## config.mk

```make
export PLATFORM = asap7
export DESIGN_NAME = rgb_fade_ctrl
export DESIGN_NICKNAME = d
export VERILOG_FILES = /design/src/rtl/rgb_ctrl_pkg.sv /design/src/rtl/rgb_fade_channel.sv /design/src/rtl/rgb_fade_ctrl.sv
export SDC_FILE = /design/constraint.sdc
export NUM_CORES = 1
export LEC_CHECK = 0
export BUFFER_PORTS_ARGS = -buffer_cell BUFx2_ASAP7_75t_R
export CORE_MARGIN = 1
export CORE_UTILIZATION = 53
export CORNER = BC
export DETAILED_ROUTE_END_ITERATION = 7
export PLACE_DENSITY = 0.83
export SYNTH_ARGS = -nofsm -noshare
export SYNTH_HDL_FRONTEND = slang
export SYNTH_SLANG_ARGS = --single-unit
```

## constraint.sdc

```tcl
# times in ps, capacitances in fF
create_clock -name clk -period 664 [get_ports clk]
set_input_delay 132.8 -clock clk [delete_from_list [all_inputs] [get_ports clk]]
set_output_delay 132.8 -clock clk [all_outputs]
set_load 10 [all_outputs]
```

## src/rtl/rgb_ctrl_pkg.sv

```systemverilog
// ============================================================================
// rgb_ctrl_pkg : shared types, widths and step helper for the RGB fade block
// Revision     : 1.0
// ============================================================================
`default_nettype none

package rgb_ctrl_pkg;

  localparam int NUM_CH  = 3;
  localparam int LEVEL_W = 8;

  typedef logic [1:0]         chan_t;
  typedef logic [LEVEL_W-1:0] level_t;

  typedef enum logic [0:0] {
    ST_IDLE   = 1'b0,
    ST_FADING = 1'b1
  } state_t;

  // One unit toward the target; saturates naturally since it never passes it.
  function automatic level_t step_toward(input level_t cur, input level_t tgt);
    level_t res;
    res = cur;
    if (cur < tgt) begin
      res = cur + level_t'(1);
    end else if (cur > tgt) begin
      res = cur - level_t'(1);
    end
    return res;
  endfunction

endpackage

`default_nettype wire

```

## src/rtl/rgb_fade_channel.sv

```systemverilog
// ============================================================================
// rgb_fade_channel : per-channel target/current pair with step and jump
// Revision         : 1.0
// ============================================================================
`default_nettype none

module rgb_fade_channel
  import rgb_ctrl_pkg::*;
#(
  parameter logic [7:0] RESET_LEVEL = 8'd0
) (
  input  logic       clk,
  input  logic       reset,
  input  logic       wr_en_i,
  input  logic [7:0] wr_level_i,
  input  logic       step_i,
  input  logic       jump_i,
  output logic [7:0] target_o,
  output logic [7:0] level_o
);

  level_t target_q;
  level_t current_q;
  level_t current_d;

  // Step and jump both look at the registered target, so a new target is
  // seen by current one cycle after it is written.
  always_comb begin
    current_d = current_q;
    if (jump_i) begin
      current_d = target_q;
    end else if (step_i) begin
      current_d = step_toward(current_q, target_q);
    end
  end

  always_ff @(posedge clk) begin
    if (reset) begin
      target_q  <= RESET_LEVEL;
      current_q <= RESET_LEVEL;
    end else begin
      if (wr_en_i) begin
        target_q <= wr_level_i;
      end
      current_q <= current_d;
    end
  end

  assign target_o = target_q;
  assign level_o  = current_q;

endmodule

`default_nettype wire

```

## src/rtl/rgb_fade_ctrl.sv

```systemverilog
// ============================================================================
// rgb_fade_ctrl : three-channel LED level controller with timed fading
// Revision      : 1.0
// ============================================================================
`default_nettype none

module rgb_fade_ctrl
  import rgb_ctrl_pkg::*;
#(
  parameter int unsigned TICK_DIV    = 1000,
  parameter logic [7:0]  RESET_LEVEL = 8'd0
) (
  input  logic       clk,
  input  logic       reset,
  input  logic       enc_valid,
  input  logic [1:0] enc_chan,
  input  logic [7:0] enc_level,
  input  logic       host_valid,
  input  logic [1:0] host_chan,
  input  logic [7:0] host_level,
  output logic       host_ready,
  input  logic       fade_en,
  output logic [7:0] level0,
  output logic [7:0] level1,
  output logic [7:0] level2,
  output logic       busy,
  output logic       done
);

  localparam logic [15:0] TICK_LAST = 16'(TICK_DIV - 1);

  logic        hold_valid_q;
  chan_t       hold_chan_q;
  level_t      hold_level_q;
  state_t      state_q;
  logic [15:0] tick_cnt_q;
  logic        done_q;

  level_t            w_level    [NUM_CH];
  level_t            w_target   [NUM_CH];
  level_t            w_wr_level [NUM_CH];
  logic [NUM_CH-1:0] w_wr_en;
  logic [NUM_CH-1:0] w_mismatch;
  logic [NUM_CH-1:0] w_settles;
  logic              w_accept;
  logic              w_tick;
  logic              w_step;
  logic              w_jump;

  // Ready is gated by reset directly so it reads 1 in the very first cycle
  // after reset is released.
  assign host_ready = ~reset & ~hold_valid_q;
  assign w_accept   = host_valid & host_ready;
  assign w_tick     = (state_q == ST_FADING) && (tick_cnt_q == TICK_LAST);
  assign w_step     = w_tick & fade_en;
  assign w_jump     = ~fade_en;

  generate
    for (genvar i = 0; i < NUM_CH; i++) begin : g_ch
      logic w_host_hit;
      logic w_enc_hit;

      assign w_host_hit    = hold_valid_q && (hold_chan_q == chan_t'(i));
      assign w_enc_hit     = enc_valid && (enc_chan == chan_t'(i));
      assign w_wr_en[i]    = w_host_hit | w_enc_hit;
      assign w_wr_level[i] = w_host_hit ? hold_level_q : enc_level;
      assign w_mismatch[i] = (w_level[i] != w_target[i]);
      assign w_settles[i]  = (step_toward(w_level[i], w_target[i]) == w_target[i]);

      rgb_fade_channel #(
        .RESET_LEVEL (RESET_LEVEL)
      ) u_chan (
        .clk        (clk),
        .reset      (reset),
        .wr_en_i    (w_wr_en[i]),
        .wr_level_i (w_wr_level[i]),
        .step_i     (w_step),
        .jump_i     (w_jump),
        .target_o   (w_target[i]),
        .level_o    (w_level[i])
      );
    end
  endgenerate

  always_ff @(posedge clk) begin
    if (reset) begin
      state_q      <= ST_IDLE;
      tick_cnt_q   <= '0;
      done_q       <= 1'b0;
      hold_valid_q <= 1'b0;
      hold_chan_q  <= '0;
      hold_level_q <= '0;
    end else begin
      done_q       <= 1'b0;
      hold_valid_q <= w_accept;
      if (w_accept) begin
        hold_chan_q  <= host_chan;
        hold_level_q <= host_level;
      end
      case (state_q)
        ST_IDLE: begin
          tick_cnt_q <= '0;
          if (fade_en && (|w_mismatch)) begin
            state_q <= ST_FADING;
          end
        end
        ST_FADING: begin
          tick_cnt_q <= w_tick ? 16'd0 : tick_cnt_q + 16'd1;
          if (!fade_en) begin
            state_q    <= ST_IDLE;
            tick_cnt_q <= '0;
          end else if (!(|w_mismatch)) begin
            state_q    <= ST_IDLE;
            tick_cnt_q <= '0;
          end else if (w_tick && (&w_settles)) begin
            state_q    <= ST_IDLE;
            tick_cnt_q <= '0;
            done_q     <= 1'b1;
          end
        end
        default: state_q <= ST_IDLE;
      endcase
    end
  end

  assign level0 = w_level[0];
  assign level1 = w_level[1];
  assign level2 = w_level[2];
  assign busy   = (state_q == ST_FADING);
  assign done   = done_q;

endmodule

`default_nettype wire

```

* Word level (Yosys, flattened, before mapping)
Index checks and enable logic that the tools add are counted.
Storage, ports and cells: register bits after elaboration 77, bits of input ports 25, output and inout port bits 27, word-level logic and storage cells 88
Operators by class: $add $sub $neg 7, $lt $le $gt $ge 6, eq/ne operators 12, mux-type cells 26, bitwise operators 11, reduce and logical (&&, ||, !) cells 14
Operator list (number):
- $mux 8 | 15
- $mux 16 | 4
- $pmux 16 s2 | 1
- $add 8x1->8 const B | 3
- $eq 8x8->1 | 3
- $gt 8x8->1 | 3
- $lt 8x8->1 | 3
- $ne 8x8->1 | 3
- $sub 8x1->8 const B | 3
- $add 16x1->16 const B | 1
- $eq 16x10->1 const B | 1
- $logic_and 1x1->1 | 9
- $mux 1 | 5
- $not 1->1 | 5
- $eq 2x1->1 const B | 2
- $eq 2x2->1 const B | 2
- $logic_not 2->1 | 2
- $reduce_or 4->1 | 1
- $and 1x1->1 | 3
- $or 1x1->1 | 3
- $reduce_and 3->1 | 1
- $reduce_or 3->1 | 1
- $ne 2x1->1 const B | 1
- $pmux 1 s2 | 1

* Longest topological paths before layout
Gate-level depths: netlist of run 1.
word-level depth 10, depth in mapped cells 12, gate-level depth less buffers 10

* Modules after synthesis
Synthesis of run 1 repeated with hierarchy kept, for this count alone.
Second synthesis, totals: cell total of the unflattened synthesis 907, area total of the unflattened synthesis 105.297 um^2
Modules (own cells, without submodules):
- rgb_fade_channel | instances 3, cells each 166, area each 19.639 um^2, sequential area each 4.666 um^2
- rgb_fade_ctrl | instances 1, cells each 409, area each 46.379 um^2, sequential area each 8.456 um^2

* Worst setup path after synthesis of run 1
OpenSTA, ideal clock, no wires.
path type input to output, from in reset, to out host_ready, arrival time 195.8 ps, required time 531.2 ps, setup slack 335.4 ps, stages on the path 3, buffers on the path 1, cell sequence INVx1 BUFx2 AND2x2
On the way: cells in the longest elaborated chain, start to end 2
Ends and longest elaborated chain:
- start: declaration | RTL line rgb_fade_ctrl.sv:14 | input logic reset,
- $not 1->1 | RTL line rgb_fade_ctrl.sv:52 | assign host_ready = ~reset & ~hold_valid_q;
- $and 1x1->1 | RTL line rgb_fade_ctrl.sv:52
- end: declaration | RTL line rgb_fade_ctrl.sv:21 | output logic host_ready,
Every way passes these cells.

* Worst setup path in the final report of run 1
Same ends and word-level chain as after synthesis.

==> results of run 1 <==
## report_power, final
| group | total (W) | internal, W | switching (W) |
|---|---|---|---|
| sequential | 0.000205 | 0.000186 | 0.0000186 |
| clock | 0.000106 | 0.0000410 | 0.0000650 |
| combinational | 0.000187 | 0.0000888 | 0.0000982 |
| total | 0.000498 | 0.000316 | 0.000182 |
## final timing paths
path / cells after the start / slack [ps] / from / endpoint
hold reg to reg: 2 / 48 / tick_cnt_q[13] / tick_cnt_q[13]
setup reg to reg: 9 / 302 / tick_cnt_q[8] / done
hold / removal: 2 / 48 / tick_cnt_q[13] / tick_cnt_q[13]
setup / recovery: 4 / 185 / reset / host_ready
## metrics by stage
| stage | instances | setup WS, ps | power (W) | hold slack, ps |
|---|---|---|---|---|
| 2_1_floorplan | 628 | 335 | 0.000382 | 45.6 |
| 3_3_place_gp | 728 | 202 | 0.000395 | 46.9 |
| 3_5_place_dp | 728 | 198 | 0.000397 | 47.6 |
| 4_1_cts | 743 | 198 | 0.000498 | 47.8 |
| 5_1_grt | 743 | 178 | 0.000511 | 50.1 |
| 6_report | 743 | 185 | 0.000498 | 48.1 |
## layout by cell type, fill, tap and decap left out, types with 2 or more instances in the layout
cell type             instances
AOI21x1_ASAP7_75t_R           6
OR2x2_ASAP7_75t_R            10
OA21x2_ASAP7_75t_R            9
AO221x1_ASAP7_75t_R           3
OAI22x1_ASAP7_75t_R           2
AND5x2_ASAP7_75t_R            3
NAND2x2_ASAP7_75t_R           3
AO32x1_ASAP7_75t_R            4
AND4x1_ASAP7_75t_R           12
NOR2x1_ASAP7_75t_R           14
INVx1_ASAP7_75t_R            45
NAND2x1_ASAP7_75t_R          62
XNOR2x1_ASAP7_75t_R           3
AND2x2_ASAP7_75t_R           26
INVx3_ASAP7_75t_R             4
DFFHQNx1_ASAP7_75t_R         77
AO21x1_ASAP7_75t_R           30
OR3x1_ASAP7_75t_R            36
BUFx4_ASAP7_75t_R             9
XNOR2x2_ASAP7_75t_R          44
AO31x2_ASAP7_75t_R            2
NOR3x1_ASAP7_75t_R            3
OA33x2_ASAP7_75t_R            3
NAND3x1_ASAP7_75t_R           5
AND5x1_ASAP7_75t_R            3
AOI22x1_ASAP7_75t_R           2
OA211x2_ASAP7_75t_R          53
INVx2_ASAP7_75t_R            17
AO22x1_ASAP7_75t_R            4
AOI211x1_ASAP7_75t_R         30
AND3x1_ASAP7_75t_R           33
OAI21x1_ASAP7_75t_R           6
OR4x1_ASAP7_75t_R             7
BUFx2_ASAP7_75t_R            51
AO211x2_ASAP7_75t_R           6
XOR2x2_ASAP7_75t_R           13
## worst min-delay path: stages, from the launching register on
cell and delay (ps):
DFFHQNx1_ASAP7_75t_R 42, NAND2x1_ASAP7_75t_R 7, AND3x1_ASAP7_75t_R 12
## layer usage
| layer | part of all wire | track usage | vias to the layer above | routed length [um] |
|---|---|---|---|---|
| M1 | - | - | 2250 | - |
| M2 | 0.38 | 0.201 | 3103 | 596 |
| M3 | 0.52 | 0.193 | 318 | 818 |
| M4 | 0.077 | 0.0265 | 36 | 121 |
| M5 | 0.017 | 0.0191 | 0 | 26 |
| M6 | 0 | 0 | 0 | 0 |
| M7 | 0 | 0 | - | 0 |
## state kept, by name (all words and copies together), names as in the netlist
signal and cells:
hold_level_q 8, busy 1, g_ch.u_chan.target_o 24, g_ch.u_chan.level_o 24, hold_chan_q 2, done 1, tick_cnt_q 16, hold_valid_q 1
## final cells by class
class / instances / area (um^2)
Inverter: 63 / 3.03
Multi-Input combinational cell: 446 / 52.3
Clock inverter: 5 / 0.437
Clock buffer: 10 / 1.04
Fill cell: 735 / 64.5
Sequential cell: 77 / 22.5
Timing Repair Buffer: 52 / 3.81
Tap cell: 90 / 2.62
## cells by family after synthesis
logic type	share of synthesized area
flip-flops	0.275
AO/OA/AOI/OAI	0.259
buffers and inverters	0.0836
XOR/XNOR	0.121
AND/OR/NAND/NOR	0.261
==> qor.log, run 1 <==
INFO  place          io_buffers=51
INFO  die            initial_utilization=0.543
INFO  sta            final_min_period_over_clock_period=0.721
INFO  sta            period_needed=479ps
INFO  clock_network  tritoncts_num_sinks=77
INFO  setup_path     critical_path.most_common_cell=BUFx2_ASAP7_75t_R
INFO  global_route   grt.total_usage=0.0912
INFO  clock_network  cts_htree_levels=3
INFO  routing        route.detailed.drc=0
INFO  sta            final_report_setup_violation_count=0
INFO  finish         drive_above_1_share=0.403
INFO  flow_run       drv_cap=0
INFO  finish         stdcell_area=85.7um^2
INFO  setup_path     critical-path-top-delay-family=buffers and inverters
INFO  synth          synth_cells=628
INFO  place          detailed_place.area=84.3um^2
INFO  setup_path     critPathMaxStageDelay=80ps
INFO  synth          dominant_register_cell_in_the_synthesized_netlist=DFFHQNx1_ASAP7_75t_R
INFO  setup_path     crit_type=primary input to output port
INFO  synth          netlist_area=81.6um^2
INFO  setup_path     start_kind=primary input
INFO  die            dieHeight=14.4um
INFO  clock_network  cts.repair_timing.setup_buffer_count=0
INFO  pwr            lkg_pwr=53.1nW
INFO  finish         final_net_count=674
INFO  die            die-width=14.4um
INFO  routing        routedWlPerCell=2.10um
INFO  clock_network  cts_tree=done
INFO  routing        antenna_left=0
INFO  global_route   grt-ovfl-total=0
INFO  synth          synth-async-reset-ratio=0
INFO  finish         antenna_cells=0
INFO  clock_network  numCtsBuffers=9
INFO  place          gp_congestion=0.595
INFO  global_route   grt_pass1_wl=2490um
INFO  routing        routed_wl=1560um
INFO  setup_path     critical-path-slowest-cell=INVx1_ASAP7_75t_R
INFO  setup_path     crit_required=531ps
INFO  setup_path     cp_num_buf_inv=3
INFO  synth          cells_taking_the_most_area_after_synthesis=DFFHQNx1_ASAP7_75t_R, XNOR2x2_ASAP7_75t_R, OA211x2_ASAP7_75t_R
INFO  status         outcome=complete, no violations
INFO  synth          synth.cells.most_frequent=DFFHQNx1_ASAP7_75t_R, NAND2x1_ASAP7_75t_R, OA211x2_ASAP7_75t_R
INFO  sta            totalNegativeSetupSlack=0ps
INFO  routing        drtIter0Drc=190
INFO  global_route   pin_count_of_the_biggest_net_entering_global_routing=39
INFO  finish         area_delta_synth_final=5.04%
INFO  setup_path     cp_data_arrival_time=346ps
INFO  die            design.portCount=52
INFO  routing        via_count=5707
INFO  synth          ys_seq_area_frac=0.275
INFO  synth          syn_area_per_cell=0.130um^2
INFO  setup_path     worst-path-max-fanout=38
INFO  place          post-dp-hpwl=1220um
INFO  global_route   vias_in_the_first_global_route=5135
INFO  hold_path      worstHoldPathType=register to register
INFO  sta            worstMarginPinSlew=144ps
INFO  synth          netlist.top_cell.by_area=DFFHQNx1_ASAP7_75t_R
INFO  clock_network  clk_pin_slew_worst_paths=19ps
INFO  setup_path     endpoint_kind=output port
INFO  sta            final.setup_skew=4.37ps
INFO  setup_path     cp_cell_sequence=BUFx2 > INVx1 > AND2x2 > BUFx2
INFO  pwr            irDropWorstVdd=0.00155V
INFO  clock_network  deepest_clock_path_buffer_count=2
INFO  sta            timing.final.max_slew_violations=0
INFO  clock_network  clock_tree_root=BUFx4_ASAP7_75t_R
INFO  synth          yosys_register_bits=77
INFO  clock_network  clock_latency=50ps
INFO  synth          synth_nets=653
INFO  synth          yosys_warnings=1
INFO  synth          synth_top_area_frac=0.275
INFO  die            floorplan.rows=45
INFO  sta            timing.fmax=2090MHz
INFO  clock_network  hold_buffers=0
INFO  routing        avgViaCountPerCell=7.68
INFO  die            coreArea=150um^2
INFO  die            design.die.area=208um^2
INFO  synth          synthDistinctLibCells=47
INFO  synth          yosys.cell_count.top_type=DFFHQNx1_ASAP7_75t_R
INFO  finish         layout.core_utilization=0.571
INFO  sta            rsz0062_at_grt=no
INFO  sta            maxSlewHeadroom=0.550
INFO  clock_network  cts_repair_resize_count=0
INFO  sta            timing_hold_violations_final=0
INFO  pwr            cellPowerDensity=5810mW/mm^2
INFO  routing        drt-pass1-iter-count=4
No activity file was read; power rests on OpenSTA's default activity.
==> inputs of run 2 (changes only) <==
--- a/config.mk
+++ b/config.mk
@@ -10,7 +10,7 @@
 export CORE_UTILIZATION = 53
 export CORNER = BC
 export DETAILED_ROUTE_END_ITERATION = 7
-export PLACE_DENSITY = 0.83
+export PLACE_DENSITY = 0.86
 export SYNTH_ARGS = -nofsm -noshare
 export SYNTH_HDL_FRONTEND = slang
 export SYNTH_SLANG_ARGS = --single-unit
==> constraint.sdc (replaced) <==
# times in ps, capacitances in fF
create_clock -name clk -period 430 [get_ports clk]
set_input_delay 86 -clock clk [delete_from_list [all_inputs] [get_ports clk]]
set_output_delay 86 -clock clk [all_outputs]
set_load 10 [all_outputs]
==> run 2 against run 1 <==
Final cell count is 0.40% higher; sequential power rose by 54%; global-route usage is 0.52 points higher; non-clock buffer count up 2; critical path type is now register to register.
==> qor.log, run 2 (synthesis gave the netlist of run 1 again) <==
INFO  status         outcome=complete, no violations
INFO  routing        route.detailed.drc=0 [unchanged]
INFO  global_route   grt_pass1_wl=2610um [+4.6%]
INFO  clock_network  clk_pin_slew_worst_paths=21ps [+2 ps]
INFO  finish         finalNonFillerCells=746 [+0.40%]
INFO  finish         antenna_cells=0 [unchanged]
INFO  die            design.portCount=52 [unchanged]
INFO  pwr            lkg_pwr=54.6nW [+2.7%]
INFO  setup_path     cp_data_arrival_time=376ps [+30 ps]
INFO  setup_path     endpoint_kind=register
INFO  clock_network  cts_htree_levels=3 [unchanged]
INFO  clock_network  deepest_clock_path_buffer_count=2 [unchanged]
INFO  setup_path     worst-path-max-fanout=11 [-71%]
INFO  routing        via_count=5840 [+2.3%]
INFO  sta            postLayoutSetupSlackWorst=94.7ps [-90.6 ps]
INFO  clock_network  cts_tree=done
INFO  die            floorplan.rows=45 [unchanged]
INFO  finish         layout.filler_cells=703 [-4.4%]
INFO  clock_network  clock_latency=49ps [about the same]
INFO  clock_network  cts_repair_resize_count=0 [unchanged]
INFO  place          placed_cells=730 [+0.27%]
INFO  clock_network  cts.repair_timing.setup_buffer_count=0 [unchanged]
INFO  sta            maxSlewHeadroom=0.606 [+0.0558]
INFO  finish         mostFrequentLayoutCell=DFFHQNx1_ASAP7_75t_R
INFO  finish         multi_input_comb_area=52.3um^2 [unchanged]
INFO  pwr            cellPowerDensity=9970mW/mm^2 [+72%]
INFO  clock_network  clock_tree_root=BUFx4_ASAP7_75t_R
INFO  sta            totalNegativeSetupSlack=0ps [unchanged]
INFO  finish         sequential_cell_area=22.5um^2 [unchanged]
INFO  sta            final_report_setup_violation_count=0 [unchanged]
INFO  global_route   grt-ovfl-total=0 [unchanged]
INFO  finish         most_used_cells_in_the_layout_excluding_fill_and_tap_cells=DFFHQNx1_ASAP7_75t_R, NAND2x1_ASAP7_75t_R, OA211x2_ASAP7_75t_R, BUFx2_ASAP7_75t_R, INVx1_ASAP7_75t_R
INFO  die            die-width=14.4um [unchanged]
INFO  sta            period_needed=335ps
INFO  place          post-dp-hpwl=1260um [+3.3%]
INFO  finish         area_delta_synth_final=6.93%
INFO  place          io_buffers=51 [unchanged]
INFO  clock_network  tritoncts_num_sinks=77 [unchanged]
INFO  routing        avgViaCountPerCell=7.83 [+1.9%]
INFO  hold_path      worstHoldPathType=register to register
INFO  setup_path     crit_required=471ps [-60 ps]
INFO  sta            rsz0062_at_grt=no
INFO  routing        drt-pass1-iter-count=4 [unchanged]
INFO  die            design.die.area=208um^2 [unchanged]
INFO  setup_path     start_kind=register
INFO  routing        routedWlPerCell=2.21um [+5.3%]
INFO  sta            worstMarginPinSlew=126ps [-17.8 ps]
INFO  pwr            irDropWorstVdd=0.00326V [+110%]
INFO  flow_run       drv_cap=0 [unchanged]
INFO  global_route   pin_count_of_the_biggest_net_entering_global_routing=39 [unchanged]
INFO  place          gp_congestion=0.629 [+5.7%]
INFO  global_route   grt.total_usage=0.0964 [+0.00522]
INFO  sta            timing.final.max_slew_violations=0 [unchanged]
INFO  routing        drtIter0Drc=127 [-33%]
INFO  clock_network  numCtsBuffers=9 [unchanged]
INFO  sta            final_min_period_over_clock_period=0.780
INFO  sta            timing_hold_violations_final=0 [unchanged]
INFO  routing        antenna_left=0 [unchanged]
INFO  finish         drive_above_1_share=0.405 [+0.00273]
INFO  sta            final.setup_skew=3.71ps [-0.666 ps]
INFO  sta            timing.fmax=2980MHz
INFO  clock_network  hold_buffers=0 [unchanged]
INFO  die            initial_utilization=0.543 [unchanged]
INFO  setup_path     crit_type=register to register
INFO  global_route   vias_in_the_first_global_route=5350 [+4.2%]
INFO  finish         final_net_count=676 [+0.30%]
INFO  routing        routed_wl=1650um [+5.8%]
INFO  die            dieHeight=14.4um [unchanged]
INFO  die            coreArea=150um^2 [unchanged]
INFO  place          pre_cts_ws=96.7ps [-102 ps]
[run 2: routing by layer]
metal / vias up / GRT usage / wire length (um)
M7: - / 0 / 0
M5: 0 / 0.0272 / 43
M2: 3103 / 0.206 / 576
M1: 2255 / - / -
M3: 421 / 0.208 / 860
M4: 61 / 0.0225 / 171
M6: 0 / 0 / 0
[run 2: metrics by stage]
step	hold WS [ps]	area [um^2]	power [W]	util
2_1_floorplan	45.6	81.6	0.000590	-
3_3_place_gp	47.2	84.4	0.000610	0.562
3_5_place_dp	48.2	84.4	0.000613	0.562
4_1_cts	47.7	87.3	0.000868	0.581
5_1_grt	45.7	87.3	0.000888	0.581
6_report	48.1	87.3	0.000870	0.581
[run 2: worst paths after layout]
kind                                              endpoint                        from  slack, ps  cells past startpoint
worst max register to register                        done   g_ch[1].u_chan.level_o[0]         95                     10
worst min-delay path            g_ch[2].u_chan.target_o[4]  g_ch[2].u_chan.target_o[4]         48                      1
worst max-delay path                                  done   g_ch[1].u_chan.level_o[0]         95                     10
worst min register to register  g_ch[2].u_chan.target_o[4]  g_ch[2].u_chan.target_o[4]         48                      1
[run 2: critical path: stages (launching register included)]
cell	delay [ps]
DFFHQNx1_ASAP7_75t_R	60
INVx2_ASAP7_75t_R	19
AO211x2_ASAP7_75t_R	22
AO32x1_ASAP7_75t_R	23
AOI211x1_ASAP7_75t_R	52
NAND3x1_ASAP7_75t_R	28
AND4x1_ASAP7_75t_R	24
AND4x1_ASAP7_75t_R	23
AND5x2_ASAP7_75t_R	30
AND4x2_ASAP7_75t_R	29
AND2x4_ASAP7_75t_R	14
[run 2: area by class of cell]
class / instances / area share
Sequential cell: 77 / 0.257
Clock buffer: 13 / 0.0269
Tap cell: 90 / 0.0301
Clock inverter: 3 / 0.00568
Timing Repair Buffer: 54 / 0.0456
Inverter: 63 / 0.0347
Multi-Input combinational cell: 446 / 0.600
[run 2: where the power goes]
part / switching, W / internal (W)
Sequential: 0.0000281 / 0.000288
Combinational: 0.000154 / 0.000137
Clock: 0.000109 / 0.000153
==> inputs of run 3 (changes only) <==
--- a/config.mk
+++ b/config.mk
@@ -5,12 +5,13 @@
 export SDC_FILE = /design/constraint.sdc
 export NUM_CORES = 1
 export LEC_CHECK = 0
+export ABC_AREA = 1
 export BUFFER_PORTS_ARGS = -buffer_cell BUFx2_ASAP7_75t_R
 export CORE_MARGIN = 1
 export CORE_UTILIZATION = 53
 export CORNER = BC
 export DETAILED_ROUTE_END_ITERATION = 7
-export PLACE_DENSITY = 0.86
+export PLACE_DENSITY = 0.85
 export SYNTH_ARGS = -nofsm -noshare
 export SYNTH_HDL_FRONTEND = slang
 export SYNTH_SLANG_ARGS = --single-unit
==> constraint.sdc (replaced) <==
# times in ps, capacitances in fF
create_clock -name clk -period 290 [get_ports clk]
set_input_delay 58 -clock clk [delete_from_list [all_inputs] [get_ports clk]]
set_output_delay 58 -clock clk [all_outputs]
set_load 10 [all_outputs]
==> run 3 against run 2 <==
Area after synthesis grew 19%; non-clock buffer count grew 72; largest cell class unchanged; sequential share of layout area shrank 5.3 points; maximum frequency rose by 20%; global-route usage up 0.48 points; clock skew down 0.67 ps; count of clock-buffer cells in the layout rose by 2.
==> qor.log, run 3 <==
INFO  finish         final_net_count=975 [+44%]
INFO  clock_network  cts_tree=done
INFO  setup_path     cp_cell_sequence=XNOR2x2 > NAND3x1 > NOR2x1 > AOI21x1 > NOR2x1 > NOR2x1 > XOR2x1 > NOR2x1 > NAND3x1 > NOR2x1 > NAND2x1 > NOR2x1 > AOI21x1
INFO  routing        drtIter0Drc=108 [-15%]
INFO  synth          synth-async-reset-ratio=0 [unchanged]
INFO  sta            period_needed=279ps [-55.8 ps]
INFO  clock_network  clk_pin_slew_worst_paths=19ps [-2 ps]
INFO  setup_path     crit_type=register to register
INFO  routing        wire_length_on_m2=742um [+29%]
INFO  hold_path      worstHoldPathType=primary input to register
INFO  global_route   pin_count_of_the_biggest_net_entering_global_routing=26 [-33%]
INFO  synth          synth_nets=876 [+34%]
INFO  routing        route.detailed.drc=0 [unchanged]
INFO  sta            timing.fmax=3580MHz [+20%]
INFO  setup_path     critical_path_depth=13 [+3]
INFO  global_route   grt_pass1_wl=3160um [+21%]
INFO  place          io_buffers=51 [unchanged]
INFO  setup_path     reg2regPathDepth=13 [+3]
INFO  setup_path     start_kind=register
INFO  routing        detailroute.wirelength.m4=199um [+16%]
INFO  clock_network  deepest_clock_path_buffer_count=2 [unchanged]
INFO  synth          dominant_register_cell_in_the_synthesized_netlist=DFFHQNx1_ASAP7_75t_R
INFO  sta            final.setup_skew=3.04ps [-0.670 ps]
INFO  place          gp_congestion=0.594 [-5.6%]
INFO  sta            timing_hold_violations_final=0 [unchanged]
INFO  global_route   grt.total_usage=0.101 [+0.00479]
INFO  synth          synth_top_area_frac=0.232 [-0.0435]
INFO  setup_path     cp_num_buf_inv=0 [-1]
INFO  global_route   vias_in_the_first_global_route=6679 [+25%]
INFO  sta            final_min_period_over_clock_period=0.964 [+0.184]
INFO  finish         layout.core_utilization=0.618 [+0.0375]
INFO  sta            worstMarginPinSlew=106ps [-20.0 ps]
INFO  synth          cells_taking_the_most_area_after_synthesis=DFFHQNx1_ASAP7_75t_R, NAND2x1_ASAP7_75t_R, NOR2x1_ASAP7_75t_R
INFO  hold_path      worstHoldPathCells=2 [+1]
INFO  routing        avgViaCountPerCell=6.87 [-12%]
INFO  die            initial_utilization=0.545 [+0.00172]
INFO  place          pre_cts_ws=4.91ps [-91.8 ps]
INFO  routing        routedWlPerCell=1.89um [-15%]
INFO  setup_path     critical_path.most_common_cell=NOR2x1_ASAP7_75t_R
INFO  setup_path     crit_required=330ps [-141 ps]
INFO  finish         area_delta_synth_final=13.5%
INFO  finish         most_used_cells_in_the_layout_excluding_fill_and_tap_cells=INVx1_ASAP7_75t_R, NAND2x1_ASAP7_75t_R, NOR2x1_ASAP7_75t_R, DFFHQNx1_ASAP7_75t_R, BUFx3_ASAP7_75t_R
INFO  synth          synth.cells.most_frequent=INVx1_ASAP7_75t_R, NAND2x1_ASAP7_75t_R, NOR2x1_ASAP7_75t_R
INFO  die            design.die.area=241um^2 [+16%]
INFO  pwr            lkg_pwr=74.0nW [+36%]
INFO  sta            maxSlewHeadroom=0.669 [+0.0626]
INFO  synth          synth_cells=851 [+36%]
INFO  sta            final_report_setup_violation_count=0 [unchanged]
INFO  die            die-width=15.5um [+7.7%]
INFO  synth          yosys_register_bits=77 [unchanged]
INFO  setup_path     endpoint_kind=register
INFO  clock_network  tritoncts_num_sinks=77 [unchanged]
INFO  setup_path     critPathMaxStageDelay=60ps [about the same]
INFO  routing        via_count=7236 [+24%]
INFO  flow_run       drv_cap=0 [unchanged]
INFO  synth          synthDistinctLibCells=35 [-26%]
INFO  routing        wl_m3=1010um [+18%]
INFO  synth          syn_area_per_cell=0.114um^2 [-12%]
INFO  clock_network  cts_htree_levels=3 [unchanged]
INFO  sta            postLayoutSetupSlackWorst=10.5ps [-84.2 ps]
INFO  clock_network  clock_tree_root=BUFx4_ASAP7_75t_R
INFO  finish         antenna_cells=0 [unchanged]
INFO  pwr            irDropWorstVdd=0.00486V [+49%]
INFO  die            coreArea=178um^2 [+18%]
INFO  synth          netlist.top_cell.by_area=DFFHQNx1_ASAP7_75t_R
INFO  routing        antenna_left=0 [unchanged]
INFO  synth          yosys_warnings=1 [unchanged]
INFO  die            design.portCount=52 [unchanged]
INFO  pwr            power=0.00153W [+76%]
INFO  die            floorplan.rows=49 [+8.9%]
INFO  synth          yosys.cell_count.top_type=INVx1_ASAP7_75t_R
INFO  routing        routed_wl=1990um [+20%]
INFO  setup_path     cp_data_arrival_time=319ps [-57 ps]
INFO  synth          netlist_area=96.9um^2 [+19%]
INFO  finish         mostFrequentLayoutCell=INVx1_ASAP7_75t_R
INFO  clock_network  numCtsBuffers=9 [unchanged]
INFO  routing        drt-pass1-iter-count=4 [unchanged]
INFO  synth          ys_seq_area_frac=0.232 [-0.0435]
INFO  sta            totalNegativeSetupSlack=0ps [unchanged]
INFO  setup_path     worst-path-max-fanout=6 [-5]
INFO  setup_path     critical-path-slowest-cell=DFFHQNx1_ASAP7_75t_R
INFO  die            dieHeight=15.5um [+7.7%]
INFO  clock_network  clock_latency=49ps [about the same]
INFO  status         outcome=complete, no violations
INFO  global_route   grt-ovfl-total=0 [unchanged]
INFO  setup_path     critical-path-top-delay-family=simple AND/OR/NAND/NOR gates
INFO  place          post-dp-hpwl=1610um [+28%]
INFO  sta            timing.final.max_slew_violations=0 [unchanged]
INFO  pwr            cellPowerDensity=13900mW/mm^2 [+39%]
INFO  finish         drive_above_1_share=0.297 [-0.108]
INFO  clock_network  hold_buffers=0 [unchanged]
==> run 3: cell types whose count changed in the layout (fill, tap and decap cells not counted), moves of 31 or more <==
cell                 before  now
NAND2x1_ASAP7_75t_R      62  126
OA21x2_ASAP7_75t_R        9   43
OA211x2_ASAP7_75t_R      53    9
OAI21x1_ASAP7_75t_R       6   42
XNOR2x2_ASAP7_75t_R      44   13
NOR2x1_ASAP7_75t_R       14   84
INVx1_ASAP7_75t_R        45  129
OR3x1_ASAP7_75t_R        36    2
BUFx3_ASAP7_75t_R         3   72
AOI21x1_ASAP7_75t_R       6   44
==> run 3: logic make-up after synthesis <==
| logic type | Yosys count | synth area share |
|---|---|---|
| buffers and inverters | 185 | 0.103 |
| AND/OR/NAND/NOR | 328 | 0.327 |
| AO/OA/AOI/OAI | 220 | 0.271 |
| XOR/XNOR | 41 | 0.0686 |
| flip-flops | 77 | 0.232 |
==> run 3: worst paths after layout <==
path | start | to | slack [ps]
setup / recovery | g_ch[2].u_chan.target_o[1] | busy | 11
hold reg to reg | tick_cnt_q[7] | tick_cnt_q[7] | 42
hold / removal | host_level[1] | hold_level_q[1] | 21
setup reg to reg | g_ch[2].u_chan.target_o[1] | busy | 11
==> run 3: report_power, final <==
| group | internal [W] | leakage [nW] | switching [W] | total [W] |
|---|---|---|---|---|
| Sequential | 0.000425 | 12.8 | 0.0000200 | 0.000445 |
| Combinational | 0.000273 | 58.7 | 0.000403 | 0.000675 |
| Clock | 0.000250 | 2.51 | 0.000157 | 0.000407 |
==> run 3: per-stage QoR <==
step	cells	cell area [um^2]	hold slack, ps
2_1_floorplan	851	97.1	40.9
5_1_grt	1053	110	17.7
6_report	1053	110	20.6
3_3_place_gp	1035	107	41.5
4_1_cts	1051	110	19.1
3_5_place_dp	1035	107	42.4
==> run 3: timing repair <==
| item | in CTS | in global routing |
|---|---|---|
| endpoints found under the hold margin | 0 | 0 |
| setup endpoints to repair | 0 | 2 |
| resized for setup | 0 | 2 |
| setup buffers | 0 | 2 |
==> run 3: area by class of cell <==
| cell class | instances | area, um^2 |
|---|---|---|
| clock buffer | 15 | 2.65 |
| clock inverter | 1 | 0.117 |
| timing repair buffer | 126 | 10.5 |
| inverter | 147 | 6.82 |
| tap | 98 | 2.86 |
| multi-input combinational | 589 | 64.6 |
| sequential | 77 | 22.5 |
| fill | 873 | 67.9 |
==> run 3: worst register-to-register path: stages (launching register included) <==
cell	delay (ps)
DFFHQNx1_ASAP7_75t_R	60
XNOR2x2_ASAP7_75t_R	34
NAND3x1_ASAP7_75t_R	10
NOR2x1_ASAP7_75t_R	20
AOI21x1_ASAP7_75t_R	20
NOR2x1_ASAP7_75t_R	13
NOR2x1_ASAP7_75t_R	18
XOR2x1_ASAP7_75t_R	20
NOR2x1_ASAP7_75t_R	13
NAND3x1_ASAP7_75t_R	19
NOR2x1_ASAP7_75t_R	14
NAND2x1_ASAP7_75t_R	11
NOR2x1_ASAP7_75t_R	10
AOI21x1_ASAP7_75t_R	10
==> run 3: routing by layer <==
layer | up-vias | global-route usage | part of all wire
M2 | 3862 | 0.229 | 0.37
M6 | 0 | 0 | 0
M3 | 385 | 0.213 | 0.51
M7 | - | 0 | 0
M4 | 44 | 0.0271 | 0.10
M1 | 2945 | - | -
M5 | 0 | 0.0196 | 0.016
